<file path="config.mk">
export PLATFORM = ihp-sg13g2
export DESIGN_NAME = icache_stream_prefetch
export DESIGN_NICKNAME = d
export VERILOG_FILES = /design/src/rtl/icache_stream_prefetch_pkg.sv /design/src/rtl/pf_slot_alloc.sv /design/src/rtl/icache_stream_prefetch.sv
export SDC_FILE = /design/constraint.sdc
export NUM_CORES = 1
export LEC_CHECK = 0
export BUFFER_PORTS_ARGS = -buffer_cell sg13g2_buf_4
export CAP_MARGIN = 20
export CORE_MARGIN = 20
export CORE_UTILIZATION = 55
export DETAILED_ROUTE_END_ITERATION = 6
export GPL_ROUTABILITY_DRIVEN = 0
export PLACE_DENSITY = 0.75
export SLEW_MARGIN = 20
export SYNTH_ARGS = -nofsm -noshare
export SYNTH_HDL_FRONTEND = slang
export SYNTH_SLANG_ARGS = --single-unit
</file>
<file path="constraint.sdc">
create_clock -name clock -period 2.3 [get_ports clock]
set_input_delay 0.46 -clock clock [delete_from_list [all_inputs] [get_ports clock]]
set_output_delay 0.46 -clock clock [all_outputs]
set_load 0.005 [all_outputs]
</file>
<file path="src/rtl/icache_stream_prefetch_pkg.sv">
// Shared types for the sequential instruction-stream prefetcher: bus command codes
// and the outstanding-request slot record.
package icache_stream_prefetch_pkg;

  localparam logic [1:0] BUS_NONE = 2'b00;
  localparam logic [1:0] BUS_LOAD = 2'b01;

  // Slot line field is sized for the widest supported address; narrower builds zero-extend.
  localparam int PF_MAX_XLEN = 64;
  localparam int PF_LINE_W   = PF_MAX_XLEN - 3;

  typedef logic [PF_LINE_W-1:0] pf_line_t;

  typedef struct packed {
    logic       valid;
    logic [3:0] mem_tag;
    pf_line_t   line;
  } pf_slot_t;

  function automatic pf_slot_t pf_slot_load(input logic [3:0] tag, input pf_line_t line);
    pf_slot_t s;
    s.valid   = 1'b1;
    s.mem_tag = tag;
    s.line    = line;
    return s;
  endfunction

endpackage

</file>
<file path="src/rtl/pf_slot_alloc.sv">
// Priority free-slot finder: lowest-index free slot wins, one-hot grant plus found flag.
// Purely combinational; no backpressure of its own.
module pf_slot_alloc #(
  parameter int N = 4
) (
  input  logic [N-1:0] free_i,
  output logic [N-1:0] grant_o,
  output logic         found_o
);

  always_comb begin
    logic hit;
    hit     = 1'b0;
    grant_o = '0;
    for (int i = 0; i < N; i++) begin
      if (free_i[i] && !hit) begin
        grant_o[i] = 1'b1;
        hit        = 1'b1;
      end
    end
    found_o = hit;
  end

endmodule

</file>
<file path="src/rtl/icache_stream_prefetch.sv">
// Next-line instruction prefetcher: issues up to LOOKAHEAD lines ahead of demand, tracks
// in-flight requests in slots; bus command and fill write are same-cycle combinational.
module icache_stream_prefetch
  import icache_stream_prefetch_pkg::*;
#(
  parameter int XLEN       = 32,
  parameter int PREF_DEPTH = 4,
  parameter int LOOKAHEAD  = 4,
  parameter int IDX_BITS   = 5,
  parameter int TAG_BITS   = 8
) (
  input  logic                clock,
  input  logic                reset,
  input  logic                pf_enable,
  input  logic                redirect,
  input  logic [XLEN-1:0]     redirect_addr,
  input  logic                demand_advance,
  input  logic                give_way,
  input  logic                lookup_valid,
  input  logic [XLEN-1:0]     lookup_addr,
  output logic                already_fetched,
  input  logic [3:0]          Imem2pref_response,
  input  logic [3:0]          Imem2pref_tag,
  output logic [1:0]          prefetch_command,
  output logic [XLEN-1:0]     prefetch_addr,
  output logic                prefetch_wr_enable,
  output logic [IDX_BITS-1:0] prefetch_index,
  output logic [TAG_BITS-1:0] prefetch_tag
);

  localparam int         LW       = XLEN - 3;
  localparam logic [7:0] LA_LIMIT = 8'(LOOKAHEAD);

  pf_slot_t        slots_q [PREF_DEPTH];
  pf_slot_t        slots_d [PREF_DEPTH];
  logic [LW-1:0]   next_line_q, next_line_d;
  logic [7:0]      ahead_q, ahead_d;

  logic [PREF_DEPTH-1:0] free_vec;
  logic [PREF_DEPTH-1:0] dup_vec;
  logic [PREF_DEPTH-1:0] look_vec;
  logic [PREF_DEPTH-1:0] cpl_vec;
  logic [PREF_DEPTH-1:0] grant;
  logic                  found;

  logic     cpl_fire;
  pf_line_t cpl_line;
  logic     base_ok, issue_ok, skip, accept, step;
  logic     unused_bits;

  always_comb begin
    for (int i = 0; i < PREF_DEPTH; i++) begin
      free_vec[i] = ~slots_q[i].valid;
      dup_vec[i]  = slots_q[i].valid && (slots_q[i].line == pf_line_t'(next_line_q));
      look_vec[i] = slots_q[i].valid && (slots_q[i].line == pf_line_t'(lookup_addr[XLEN-1:3]));
    end
  end

  // A slot retiring this cycle still reads as valid here, so it cannot be re-granted until next cycle.
  pf_slot_alloc #(
    .N (PREF_DEPTH)
  ) u_alloc (
    .free_i  (free_vec),
    .grant_o (grant),
    .found_o (found)
  );

  always_comb begin
    cpl_fire = 1'b0;
    cpl_vec  = '0;
    cpl_line = '0;
    for (int i = 0; i < PREF_DEPTH; i++) begin
      if (!cpl_fire && (Imem2pref_tag != 4'd0) && slots_q[i].valid &&
          (slots_q[i].mem_tag == Imem2pref_tag)) begin
        cpl_fire   = 1'b1;
        cpl_vec[i] = 1'b1;
        cpl_line   = slots_q[i].line;
      end
    end
  end

  assign base_ok  = ~reset & pf_enable & ~redirect & ~give_way & (ahead_q < LA_LIMIT);
  assign issue_ok = base_ok & found & ~|dup_vec;
  assign skip     = base_ok & |dup_vec;
  assign accept   = issue_ok & (Imem2pref_response != 4'd0);
  assign step     = accept | skip;

  always_comb begin
    slots_d = slots_q;
    for (int i = 0; i < PREF_DEPTH; i++) begin
      if (cpl_vec[i]) begin
        slots_d[i] = '0;
      end else if (accept && grant[i]) begin
        slots_d[i] = pf_slot_load(Imem2pref_response, pf_line_t'(next_line_q));
      end
    end
  end

  always_comb begin
    next_line_d = next_line_q;
    if (redirect) begin
      next_line_d = redirect_addr[XLEN-1:3] + LW'(1);
    end else if (step) begin
      next_line_d = next_line_q + LW'(1);
    end
  end

  // An issue and a consumed line in the same cycle cancel out.
  always_comb begin
    ahead_d = ahead_q;
    if (redirect) begin
      ahead_d = '0;
    end else if (step && !demand_advance) begin
      ahead_d = ahead_q + 8'd1;
    end else if (!step && demand_advance && (ahead_q != 8'd0)) begin
      ahead_d = ahead_q - 8'd1;
    end
  end

  always_ff @(posedge clock) begin
    if (reset) begin
      next_line_q <= '0;
      ahead_q     <= '0;
      for (int i = 0; i < PREF_DEPTH; i++) begin
        slots_q[i] <= '0;
      end
    end else begin
      next_line_q <= next_line_d;
      ahead_q     <= ahead_d;
      slots_q     <= slots_d;
    end
  end

  assign prefetch_command   = issue_ok ? BUS_LOAD : BUS_NONE;
  assign prefetch_addr      = {next_line_q, 3'b000};
  assign prefetch_wr_enable = cpl_fire & ~reset;
  assign prefetch_index     = cpl_line[IDX_BITS-1:0];
  assign prefetch_tag       = cpl_line[IDX_BITS+TAG_BITS-1:IDX_BITS];
  assign already_fetched    = lookup_valid & ~reset & |look_vec;

  assign unused_bits = ^{lookup_addr[2:0], redirect_addr[2:0],
                         cpl_line[PF_LINE_W-1:IDX_BITS+TAG_BITS]};

endmodule
</file>
[Yosys cells after proc, flatten, opt, wreduce, memory -nomap -nowiden]
Index checks and enable logic that the tools add are counted.
Cells by class
  magnitude comparators: 1
  add/subtract/negate cells: 4
  equality and inequality tests: 12
  mux-type cells: 23
  bitwise logic cells: 18
  reductions and logical operators: 49
Operators by type and width (number)
  $eq 29x29->1: 8
  $add 29x1->29 const B: 2
  $mux 29: 2
  $mux 13: 4
  $logic_and 1x1->1: 29
  $eq 4x4->1: 4
  $mux 8: 2
  $mux 1: 15
  $and 1x1->1: 11
  $reduce_or 2->1: 5
  $add 8x1->8 const B: 1
  $logic_not 1->1: 8
  $lt 8x3->1 const B: 1
  $reduce_bool 4->1: 2
  $reduce_bool 8->1: 1
  $reduce_or 4->1: 2
  $sub 8x1->8 const B: 1
  $not 1->1: 6
  $reduce_bool 2->1: 2
  $or 1x1->1: 1
Word-level totals
  output and inout bits: 49
  word-level logic and storage cells: 121
  register bits after elaboration: 173
  input bits: 79

[Longest topological paths before layout]
Gate-level depths: netlist of run 1.
  depth after elaboration: 20
  mapped depth: 13
  gate-level depth less buffers: 7

[Hierarchy]
A second synthesis of run 1 with hierarchy kept.
Unflattened totals
  cells, all modules: 1700
  area total of the unflattened synthesis: 25237.9 µm²
By module, submodules not included
  icache_stream_prefetch: cells each 1693, instances 1, area each 25172.6 µm²
  pf_slot_alloc: cells each 7, instances 1, area each 65.3 µm²

[Worst setup path before layout of run 1]
OpenSTA, ideal clock, no wires.
  path kind: in2out
  start point: input port Imem2pref_tag[1]
  end point: output port prefetch_tag[0]
  stages: 10
  slack: 0.346 ns
  arrival time: 1.494 ns
  cells stage by stage: buf_1 -> xnor2_1 -> nand4_1 -> a21oi_1 -> buf_2 -> buf_1 -> nor2b_1 -> a22oi_1 -> o21ai_1 -> a21o_1
On the way
  word-level cells in the longest chain between the ends: 19
  elaborated cells on any way between the ends: 26
Ends and longest elaborated chain
  start, declared: line icache_stream_prefetch.sv:23  | input logic [3:0] Imem2pref_tag,
  $reduce_bool 4->1: line icache_stream_prefetch.sv:73  | if (!cpl_fire && (Imem2pref_tag != 4'd0) && slots_q[i].valid &&
  $logic_and 1x1->1 (2 in series): line icache_stream_prefetch.sv:73
  $mux 1: line icache_stream_prefetch.sv:73
  $logic_not 1->1: line icache_stream_prefetch.sv:73
  $logic_and 1x1->1 (3 in series): line icache_stream_prefetch.sv:73
  $mux 1: line icache_stream_prefetch.sv:73
  $logic_not 1->1: line icache_stream_prefetch.sv:73
  $logic_and 1x1->1 (3 in series): line icache_stream_prefetch.sv:73
  $mux 1: line icache_stream_prefetch.sv:73
  $logic_not 1->1: line icache_stream_prefetch.sv:73
  $logic_and 1x1->1 (3 in series): line icache_stream_prefetch.sv:73
  $mux 13 (*): line icache_stream_prefetch.sv:73
  end, declared: line icache_stream_prefetch.sv:28  | output logic [TAG_BITS-1:0] prefetch_tag
Mark *: on every way between the ends. The rest lies on a longest branch, timed or not.

[Worst setup path in the final report of run 1]
  start point: register slots_q[225] in the netlist's numbering
  end point: output port already_fetched
On the way
  word-level cells in the longest chain between the ends: 4
Ends and longest elaborated chain
  start, declared: line icache_stream_prefetch.sv:34  | pf_slot_t slots_q [PREF_DEPTH];
  start signal, assigned: line icache_stream_prefetch.sv:130  | slots_q <= slots_d;
  $eq 29x29->1: line icache_stream_prefetch.sv:55  | look_vec[i] = slots_q[i].valid && (slots_q[i].line == pf_line_t'(lookup_addr[XLEN-1:3]));
  $logic_and 1x1->1: line icache_stream_prefetch.sv:55
  $reduce_or 4->1: line icache_stream_prefetch.sv:139  | assign already_fetched = lookup_valid & ~reset & |look_vec;
  $and 1x1->1: line icache_stream_prefetch.sv:139
  end, declared: line icache_stream_prefetch.sv:21  | output logic already_fetched,
Every way passes these cells.

==> results of run 1 <==
power groups by stage:
| stage | Clock, mW | Combinational, mW | Sequential [mW] |
|---|---|---|---|
| final | 3.12 | 0.734 | 4.21 |
| after global routing | 3.26 | 0.788 | 4.21 |
| after CTS | 3.11 | 0.707 | 4.20 |
| after detailed placement | 0 | 0.703 | 4.23 |
| after global placement | 0 | 0.694 | 4.23 |
| after floorplan | 0 | 0.496 | 4.18 |
timing repair:
action | 4_1_cts | 5_1_grt
hold buffers | 0 | 0
resized for setup | 7 | 36
setup endpoints to repair | 2 | 16
setup buffers | 1 | 3
pin swaps | 2 | 9
registers in the layout, summed over array words and instances, names as in the netlist:
register and count:
ahead_q 8, next_line_q 29, slots_q 136
worst max path at each step:
stage | startpoint | end | slack [ps] | depth (start not counted)
global route | slots_q[196] | prefetch_tag[2] | 3 | 10
global placement | Imem2pref_tag[0] | prefetch_tag[0] | 100 | 10
finish | slots_q[225] | already_fetched | 90 | 7
detailed placement | Imem2pref_tag[0] | prefetch_tag[6] | 80 | 10
CTS | ahead_q[2] | prefetch_command[0] | 5 | 7
floorplan | Imem2pref_tag[1] | prefetch_tag[0] | 350 | 10
per-layer routing:
| layer | share of wire, % | up-vias |
|---|---|---|
| Metal1 | - | 5925 |
| Metal2 | 44 | 5627 |
| Metal3 | 45 | 756 |
| Metal4 | 10 | 48 |
| Metal5 | 0.84 | - |
kinds of logic after synthesis:
kind of cell	count (synthesis)
and+or+nand+nor	526
other	2
DFF	173
xor gates and xnor gates	264
AOI/OAI and AO/OA	268
buffers and inverters	278
muxes	73
synth_stat cells, drive strengths merged (2+ instances only):
cell type,count
a21o,24
mux2,73
a21oi,99
and3,12
and4,5
inv,22
or2,9
or4,2
a221oi,11
or3,5
nand2b,16
and2,99
nor2b,28
xnor2,239
nand2,55
nor3,27
nor4,24
nand4,79
a22oi,27
nand3,119
dfrbpq,173
nor2,39
nand3b,7
buf,256
xor2,25
o21ai,107
area by class of cell:
class	instances	area (sq um)
flip-flops and latches	173	8510
fillers	2124	14700
multi-input cells	1131	12800
inverters	22	120
clock inverters	13	70.8
clock buffers	49	1500
tie cells	177	1280
repair buffers	334	3420
worst max-delay path, delay by kind of cell, from the launching register on:
| family | cells | cell delay (ps) |
|---|---|---|
| xor gates and xnor gates | 1 | 140 |
| buffers and inverters | 1 | 160 |
| and+or+nand+nor | 3 | 520 |
| DFF | 1 | 220 |
| AOI/OAI and AO/OA | 2 | 320 |
==> flow_summary_export.csv, run 1 <==
group,metric,value,unit
outcome,status,"finished with violations",
outcome,violations,"max-fanout violations",
global_route,grt_pass1_wl,92400,microns
power,pwr-share-clk,38.7,%
power,combPwrFrac,9.1,%
timing,setup_viol,0,
synth,postSynthAreaPerCell,15.1,sq um
synth,synth_comb_area_leader,"simple AND/OR/NAND/NOR gates",
clock_network,clock_latency,390,ps
worst_setup_path,start_kind,"register",
synth,netlist_area,0.0239,sq mm
cells_and_area,final_cell_mix,"xnor2_1 (239), buf_1 (177), tiehi (173)",
power,powerDensity,291,mW/mm^2
placed_design,place_inst,1833,
drt,wl_per_cell,33.1,microns
drt,drt_iter0_markers,966,
worst_setup_path,path_max_fanout,3,
floorplan,io_pins,128,
global_route,groute.usage.overall,13.4,%
worst_setup_path,rrSetupSlack,170,ps
timing,fin_ws,88.7,ps
timing,hold_violations,0,
drt,vias_per_cell,6.51,
timing,drv_fanout,1,
timing,skew,16.7,ps
synth,synth_mux_area_share,5.55,%
worst_setup_path,crit_type,"register to primary output",
cells_and_area,fin_cells,1899,
floorplan,die-area,0.0616,sq mm
timing,rsz0062_at_grt,"no",
synth,synth-xor-area-share,16.1,%
cells_and_area,final_common_cell,"xnor2_1",
drt,via_count,12400,
global_route,grt_pass1_vias,12200,
floorplan,initial_utilization,56.2,%
clock_network,numCtsBuffers,49,
timing,post-route-min-period,2210,ps
clock_network,clock_sinks,173,
synth,synth-compound-area-share,11.0,%
synth,synthTopCellsByArea,"dfrbpq_1 (36%), xnor2_1 (15%), mux2_1 (5.6%)",
power,power.internal,6.53,mW
placed_design,hpwl,50700,microns
power,pwr-share-seq,52.2,%
drt,wl_metal2,27700,microns
cells_and_area,fin_area,0.0277,sq mm
placed_design,place_area,0.0260,sq mm
drt,route.detailed.drc,0,
worst_setup_path,r2r_start,"slots_q[222]",
worst_hold_path,worst_hold_path_type,"input port to register",
worst_setup_path,arrival,1750,ps
worst_hold_path,worstHoldPathCells,3,
synth,synth-simple-area-share,20.8,%
worst_setup_path,cp-end-kind,"primary output",
synth,synth_seq_area_share,35.5,%
floorplan,row_count,54,
cells_and_area,fin_nets,1967,
synth,synthesis.instances,1584,
timing,setup_tns,0,ps
synth,synth.distinct_cells,36,
synth,synth_area_leader_cell,"dfrbpq_1",
cells_and_area,antenna_cells,0,
synth,yosys.area.top_type_share,35.5,%
power,power,8.06,mW
floorplan,coreArea,0.0424,sq mm
clock_network,cts_max_path_buffers,3,
power,power_switching,1.53,mW
cells_and_area,postLayoutCoreUtil,65.4,%
drt,wirelength,62800,microns
timing,fin_crit_sh,96.1,%
worst_hold_path,hold_path_startpoint,"Imem2pref_response[0]",
placed_design,io_buffers,117,
placed_design,post-place-ws,76.8,ps
synth,ys_seq_elements,173,
drt,dr.pass1.iters,5,
worst_setup_path,required,1840,ps
cells_and_area,drive_gt1_share,12.7,%
global_route,grt.metal4_usage,2.31,%
drt,ant_nets,0,
worst_hold_path,min_to,"slots_q[61]",
floorplan,die_h,248,microns
power,power_leakage,1090,nW
global_route,use_metal3,21.5,%
timing,clock.fmax,452,MHz
clock_network,cts_root_buf,"buf_8",
timing,maxSlewHeadroom,85.6,%
global_route,gr-usage-metal2,30.7,%
global_route,grt_max_degree,17,
timing,slew_viol_final,0,
global_route,gr-total-overflow,0,
drt,dr_wl_metal3,28200,microns
flow_run,maxCapViolations,0,
floorplan,nWellTaps,0,
synth,ys.flop_type,"dfrbpq_1",
floorplan,dieWidth,248,microns
clock_network,htree_levels,5,
worst_setup_path,cp_slowest_stage_delay,220,ps
clock_network,tritoncts,"done",
worst_setup_path,rr_endpoint,"slots_q[135]",
power,ir_worst_vdd,5530,uV
clock_network,clk_pin_slew_worst_paths,30,ps
worst_setup_path,reg2regPathDepth,11,
drt,metal4_length,6320,microns
synth,synth_warnings,1,
worst_setup_path,crit_chain,"xor2_1, nor4_1, nand3_1, nor3_1, a22oi_1, a21oi_1, buf_4",
timing,hold_ws,275,ps
timing,worstMarginPinSlew,360,ps
global_route,grt.busiest_layer,"Metal2",
worst_setup_path,slowest_stage,"dfrbpq_1",
power,swShare,18.9,%
global_route,antenna_found_initial,0,
cells_and_area,area_growth,16.3,%
Note: power is estimated with default switching activity, not from simulation.
==> run 2: changes to the inputs <==
--- a/config.mk
+++ b/config.mk
@@ -7,6 +7,7 @@
 export LEC_CHECK = 0
 export BUFFER_PORTS_ARGS = -buffer_cell sg13g2_buf_4
 export CAP_MARGIN = 20
+export CORE_ASPECT_RATIO = 0.7
 export CORE_MARGIN = 20
 export CORE_UTILIZATION = 55
 export DETAILED_ROUTE_END_ITERATION = 6
==> run 2 against run 1 <==
Net effect:
- the flow still finishes with violations (max-fanout violations)
- core utilization decreased by 0.081 points
- setup slack got worse by 58 ps
- via count decreased by 0.57%
- final cell count decreased by 1.0%
- combinational power about the same
- global-route usage about the same
- non-clock buffer count decreased by 19
- register-to-register slack got worse by 80 ps
- clock power about the same
- critical path depth unchanged
- largest cell class unchanged
- highest routed layer unchanged
==> flow_summary_export.csv, run 2 (synthesized netlist as in run 1, its figures left out) <==
group,metric,value,unit
cells_and_area,postLayoutCoreUtil,65.3,%
power,power_switching,1.54,mW
placed_design,hpwl,51000,microns
clock_network,tritoncts,"done",
timing,clock.fmax,441,MHz
worst_hold_path,worst_hold_path_type,"input port to register",
worst_hold_path,worstHoldPathCells,3,
clock_network,cts_root_buf,"buf_8",
timing,slew_viol_final,0,
floorplan,die_h,214,microns
clock_network,cts_hold_buf,0,
cells_and_area,fin_cells,1880,
power,combPwrFrac,9.1,%
clock_network,cts_max_path_buffers,3,
power,powerDensity,292,mW/mm^2
worst_setup_path,arrival,1810,ps
worst_setup_path,path_max_fanout,8,
cells_and_area,antenna_cells,0,
global_route,grt_pass1_vias,12100,
flow_run,maxCapViolations,0,
power,swShare,19.1,%
drt,vias_per_cell,6.54,
worst_setup_path,cp-end-kind,"primary output",
outcome,violations,"max-fanout violations",
cells_and_area,final_common_cell,"xnor2_1",
global_route,groute.usage.overall,13.4,%
clock_network,clk_pin_slew_worst_paths,30,ps
cells_and_area,area_growth,15.8,%
clock_network,clock_latency,390,ps
power,pwr-share-seq,52.1,%
drt,drt_iter0_markers,1113,
drt,wl_per_cell,33.8,microns
timing,fin_crit_sh,98.7,%
floorplan,dieWidth,289,microns
floorplan,initial_utilization,56.4,%
drt,via_count,12300,
timing,worstMarginPinSlew,358,ps
timing,setup_viol,0,
cells_and_area,reg_top3,"slots_q (136), next_line_q (29), ahead_q (8)",
floorplan,die-area,0.0619,sq mm
outcome,status,"finished with violations",
timing,maxSlewHeadroom,85.7,%
drt,ant_nets,0,
power,ir_worst_vdd,14500,uV
placed_design,io_buffers,117,
floorplan,io_pins,128,
cells_and_area,top_register,"slots_q",
drt,dr.pass1.iters,6,
cells_and_area,largest_reg_flops,136,
global_route,antenna_found_initial,0,
drt,route.detailed.drc,0,
timing,post-route-min-period,2270,ps
floorplan,nWellTaps,0,
global_route,grt_pass1_wl,93300,microns
floorplan,row_count,45,
cells_and_area,final_cell_mix,"xnor2_1 (239), tiehi (173), dfrbpq_1 (166)",
power,power_leakage,1090,nW
global_route,gr-total-overflow,0,
clock_network,htree_levels,5,
clock_network,numCtsBuffers,49,
timing,skew,15.5,ps
cells_and_area,fin_nets,1948,
floorplan,coreArea,0.0423,sq mm
cells_and_area,n_fill_cell,2092,
power,power.internal,6.53,mW
worst_setup_path,reg2regPathDepth,10,
cells_and_area,drive_gt1_share,12.1,%
timing,drv_fanout,1,
clock_network,clock_sinks,173,
timing,hold_violations,0,
power,pwr-share-clk,38.8,%
global_route,grt_max_degree,17,
placed_design,place_inst,1813,
worst_setup_path,start_kind,"register",
drt,wirelength,63600,microns
worst_setup_path,required,1840,ps
worst_setup_path,crit_type,"register to primary output",
run 2: path summary, 6_finish.rpt:
| check | slack (ps) | start | to |
|---|---|---|---|
| max | 30 | next_line_q[9] | prefetch_command[0] |
| min | 290 | Imem2pref_response[0] | slots_q[127] |
| max reg2reg | 90 | next_line_q[9] | slots_q[151] |
| min reg2reg | 320 | slots_q[127] | slots_q[127] |
run 2: routing by layer:
| layer | up-vias | wire length (microns) | global-route usage, % |
|---|---|---|---|
| Metal1 | 5875 | - | - |
| Metal2 | 5668 | 28200 | 29.8 |
| Metal5 | - | 1000 | 0.402 |
| Metal4 | 60 | 3970 | 0.840 |
| Metal3 | 683 | 30500 | 23.2 |
run 2: timing repair:
action	CTS	global route
cloned	0	0
endpoints found under the setup margin	4	12
endpoints found under the hold margin	0	0
pin swaps	2	2
gates resized for setup	2	16
setup buffers	2	3
run 2: power groups by stage:
stage	logic, mW	registers, mW	clock network [mW]
detailed placement	0.703	4.24	0
finish	0.733	4.20	3.13
global route	0.781	4.21	3.28
CTS	0.710	4.20	3.14
floorplan	0.496	4.18	0
global placement	0.693	4.23	0
run 2: worst max-delay path, stage by stage, from the launching register on:
cell and delay, ps:
dfrbpq_1 330, xnor2_1 150, nand4_1 240, nor4_1 270
a22oi_1 190, nand2_1 90, nor3_2 70, buf_4 90
run 2: metrics by stage:
step / area [sq um] / power, mW / worst slack [ps] / TNS [ps] / hold slack (ps)
after global placement: 25900 / 4.93 / 136 / 0 / 310
after global routing: 27600 / 8.26 / -17.7 / -47.5 / 267
final: 27600 / 8.07 / 31.0 / 0 / 290
after floorplan: 25100 / 4.68 / 346 / 0 / 293
after CTS: 27500 / 8.04 / 11.1 / 0 / 260
after detailed placement: 25900 / 4.94 / 21.3 / 0 / 311
run 2: final cells by class:
class | count | area, sq um | share of cell area [%]
multi-input cells | 1131 | 12800 | 46.2
flip-flops and latches | 173 | 8490 | 30.7
repair buffers | 315 | 3390 | 12.3
clock buffers | 49 | 1500 | 5.45
tie cells | 177 | 1280 | 4.65
inverters | 22 | 120 | 0.434
clock inverters | 13 | 70.8 | 0.256
==> run 3: changes to the inputs <==
--- a/config.mk
+++ b/config.mk
@@ -9,10 +9,9 @@
 export CAP_MARGIN = 20
 export CORE_ASPECT_RATIO = 0.7
 export CORE_MARGIN = 20
-export CORE_UTILIZATION = 55
+export CORE_UTILIZATION = 39
 export DETAILED_ROUTE_END_ITERATION = 6
 export GPL_ROUTABILITY_DRIVEN = 0
-export PLACE_DENSITY = 0.75
 export SLEW_MARGIN = 20
 export SYNTH_ARGS = -nofsm -noshare
 export SYNTH_HDL_FRONTEND = slang
==> run 3 against run 2 <==
Net effect:
- non-clock buffer count up 21
- final cell count up 1.1%
- count of clock-buffer cells in the layout is the same
- global-route usage is 2.8 points lower
- the run still ends with max-fanout violations unresolved
- clock power is 38% higher
- first-iteration DRC count decreased by 9.5%
==> flow_summary_export.csv, run 3 (synthesized netlist as in run 1, its figures left out) <==
group,metric,value,unit
power,pwr-share-seq,45.2,%
power,pwr-share-clk,46.5,%
global_route,groute.usage.overall,10.6,%
timing,maxSlewHeadroom,78.9,%
worst_hold_path,worst_hold_path_type,"register to register",
floorplan,row_count,54,
clock_network,clock_latency,310,ps
power,powerDensity,324,mW/mm^2
drt,wl_metal2,30000,microns
clock_network,clk_pin_slew_worst_paths,20,ps
power,combPwrFrac,8.3,%
power,power.internal,7.56,mW
floorplan,initial_utilization,39.6,%
power,power_leakage,2150,nW
drt,vias_per_cell,6.38,
timing,skew,21.2,ps
clock_network,htree_levels,5,
floorplan,die-area,0.0829,sq mm
cells_and_area,largest_reg_flops,136,
placed_design,hpwl,55000,microns
cells_and_area,top_register,"slots_q",
cells_and_area,drive_gt1_share,12.4,%
power,swShare,18.7,%
timing,setup_viol,0,
power,ir_worst_vdd,8890,uV
floorplan,nWellTaps,0,
worst_setup_path,start_kind,"register",
global_route,grt_max_degree,17,
floorplan,dieWidth,336,microns
cells_and_area,multi_input_area,0.0128,sq mm
drt,route.detailed.drc,0,
drt,wirelength,67200,microns
timing,worstMarginPinSlew,530,ps
global_route,grt_pass1_vias,12300,
cells_and_area,antenna_cells,0,
worst_setup_path,arrival,1790,ps
global_route,antenna_found_initial,0,
clock_network,numCtsBuffers,49,
floorplan,io_pins,128,
floorplan,coreArea,0.0603,sq mm
cells_and_area,area_growth,20.4,%
worst_setup_path,path_max_fanout,7,
worst_setup_path,crit_type,"register to primary output",
global_route,grt_pass1_wl,97900,microns
placed_design,io_buffers,117,
cells_and_area,seqCellArea,0.00848,sq mm
worst_hold_path,worstHoldPathCells,2,
timing,clock.fmax,444,MHz
placed_design,place_area,0.0263,sq mm
drt,metal4_length,3870,microns
drt,dr.pass1.iters,5,
outcome,status,"finished with violations",
flow_run,maxCapViolations,0,
drt,wl_per_cell,35.3,microns
placed_design,post-place-ws,-17.2,ps
timing,post-route-min-period,2250,ps
worst_setup_path,required,1840,ps
clock_network,cts_max_path_buffers,3,
global_route,gr-total-overflow,0,
drt,drt_iter0_markers,1007,
timing,hold_ws,316,ps
timing,fin_ws,47.8,ps
worst_setup_path,reg2regPathDepth,10,
cells_and_area,n_fill_cell,3569,
outcome,violations,"max-fanout violations",
timing,hold_violations,0,
timing,fin_crit_sh,97.9,%
cells_and_area,fin_nets,1969,
worst_setup_path,cp-end-kind,"primary output",
drt,via_count,12100,
cells_and_area,final_common_cell,"xnor2_1",
floorplan,die_h,247,microns
clock_network,tritoncts,"done",
power,power_switching,1.74,mW
drt,dr_wl_metal3,32800,microns
clock_network,cts_root_buf,"buf_16",
timing,slew_viol_final,0,
clock_network,cts_hold_buf,0,
cells_and_area,fin_area,0.0287,sq mm
drt,ant_nets,0,
timing,drv_fanout,1,
cells_and_area,reg_top3,"slots_q (136), next_line_q (29), ahead_q (8)",
timing,rsz0062_at_grt,"yes",
cells_and_area,final_cell_mix,"xnor2_1 (239), tiehi (173), dfrbpq_1 (172)",
clock_network,clock_sinks,173,
[run 3: cell types whose count changed in the layout (fill, tap and decap cells not counted), moves of 2 or more]
| cell | change |
|---|---|
| dfrbpq_1 | +6 |
| buf_8 | -21 |
| buf_1 | +8 |
| nor4_1 | -2 |
| buf_16 | +33 |
| nor4_2 | +2 |
| buf_4 | +5 |
| buf_2 | -4 |
| dfrbpq_2 | -6 |
[run 3: critical path, cell delays in order (launching register included)]
cell and delay (ps):
dfrbpq_1 340, xnor2_1 190, nand4_1 280, nor4_1 220, a22oi_1 100, buf_1 150, nand2_1 70, nor3_1 50
buf_4 90
[run 3: final timing paths]
check / startpoint / end / slack, ps
max: next_line_q[12] / prefetch_command[0] / 50
min: slots_q[128] / slots_q[128] / 320
max reg2reg: next_line_q[12] / next_line_q[24] / 80
min reg2reg: slots_q[128] / slots_q[128] / 320
[run 3: cell type report]
class / instances / area share, %
timing repair buffer: 336 / 13.1
tie: 177 / 4.48
inverter: 22 / 0.417
multi-input combinational: 1131 / 44.5
clock inverter: 13 / 0.247
sequential: 173 / 29.5
clock buffer: 49 / 7.74
[run 3: power groups by stage]
stage	clock, mW	sequential [mW]	combinational [mW]
after floorplan	0	4.18	0.496
after global placement	0	4.23	0.739
after detailed placement	0	4.23	0.747
after CTS	4.34	4.20	0.752
after global routing	4.48	4.21	0.833
final	4.32	4.20	0.775
[run 3: what timing repair did]
action,4_1_cts,5_1_grt
setup buffers,0,2
resized for setup,0,10
setup endpoints to repair,0,18
[run 3: metrics by stage]
| stage | TNS, ps | cells | power [mW] | util, % |
|---|---|---|---|---|
| 2_1_floorplan | 0 | 1759 | 4.68 | - |
| 3_3_place_gp | 0 | 1837 | 4.97 | 43.7 |
| 3_5_place_dp | -96.7 | 1837 | 4.98 | 43.7 |
| 4_1_cts | 0 | 1899 | 9.29 | 47.5 |
| 5_1_grt | -19.9 | 1901 | 9.52 | 47.6 |
| 6_report | 0 | 1901 | 9.30 | 47.6 |
[run 3: layer usage]
metal   up-vias  part of all wire (%)  GRT usage [%]
Metal5        -                  0.85          0.132
Metal3      598                    49           19.0
Metal1     5928                     -              -
Metal2     5544                    45           23.3
Metal4       52                   5.8          0.406
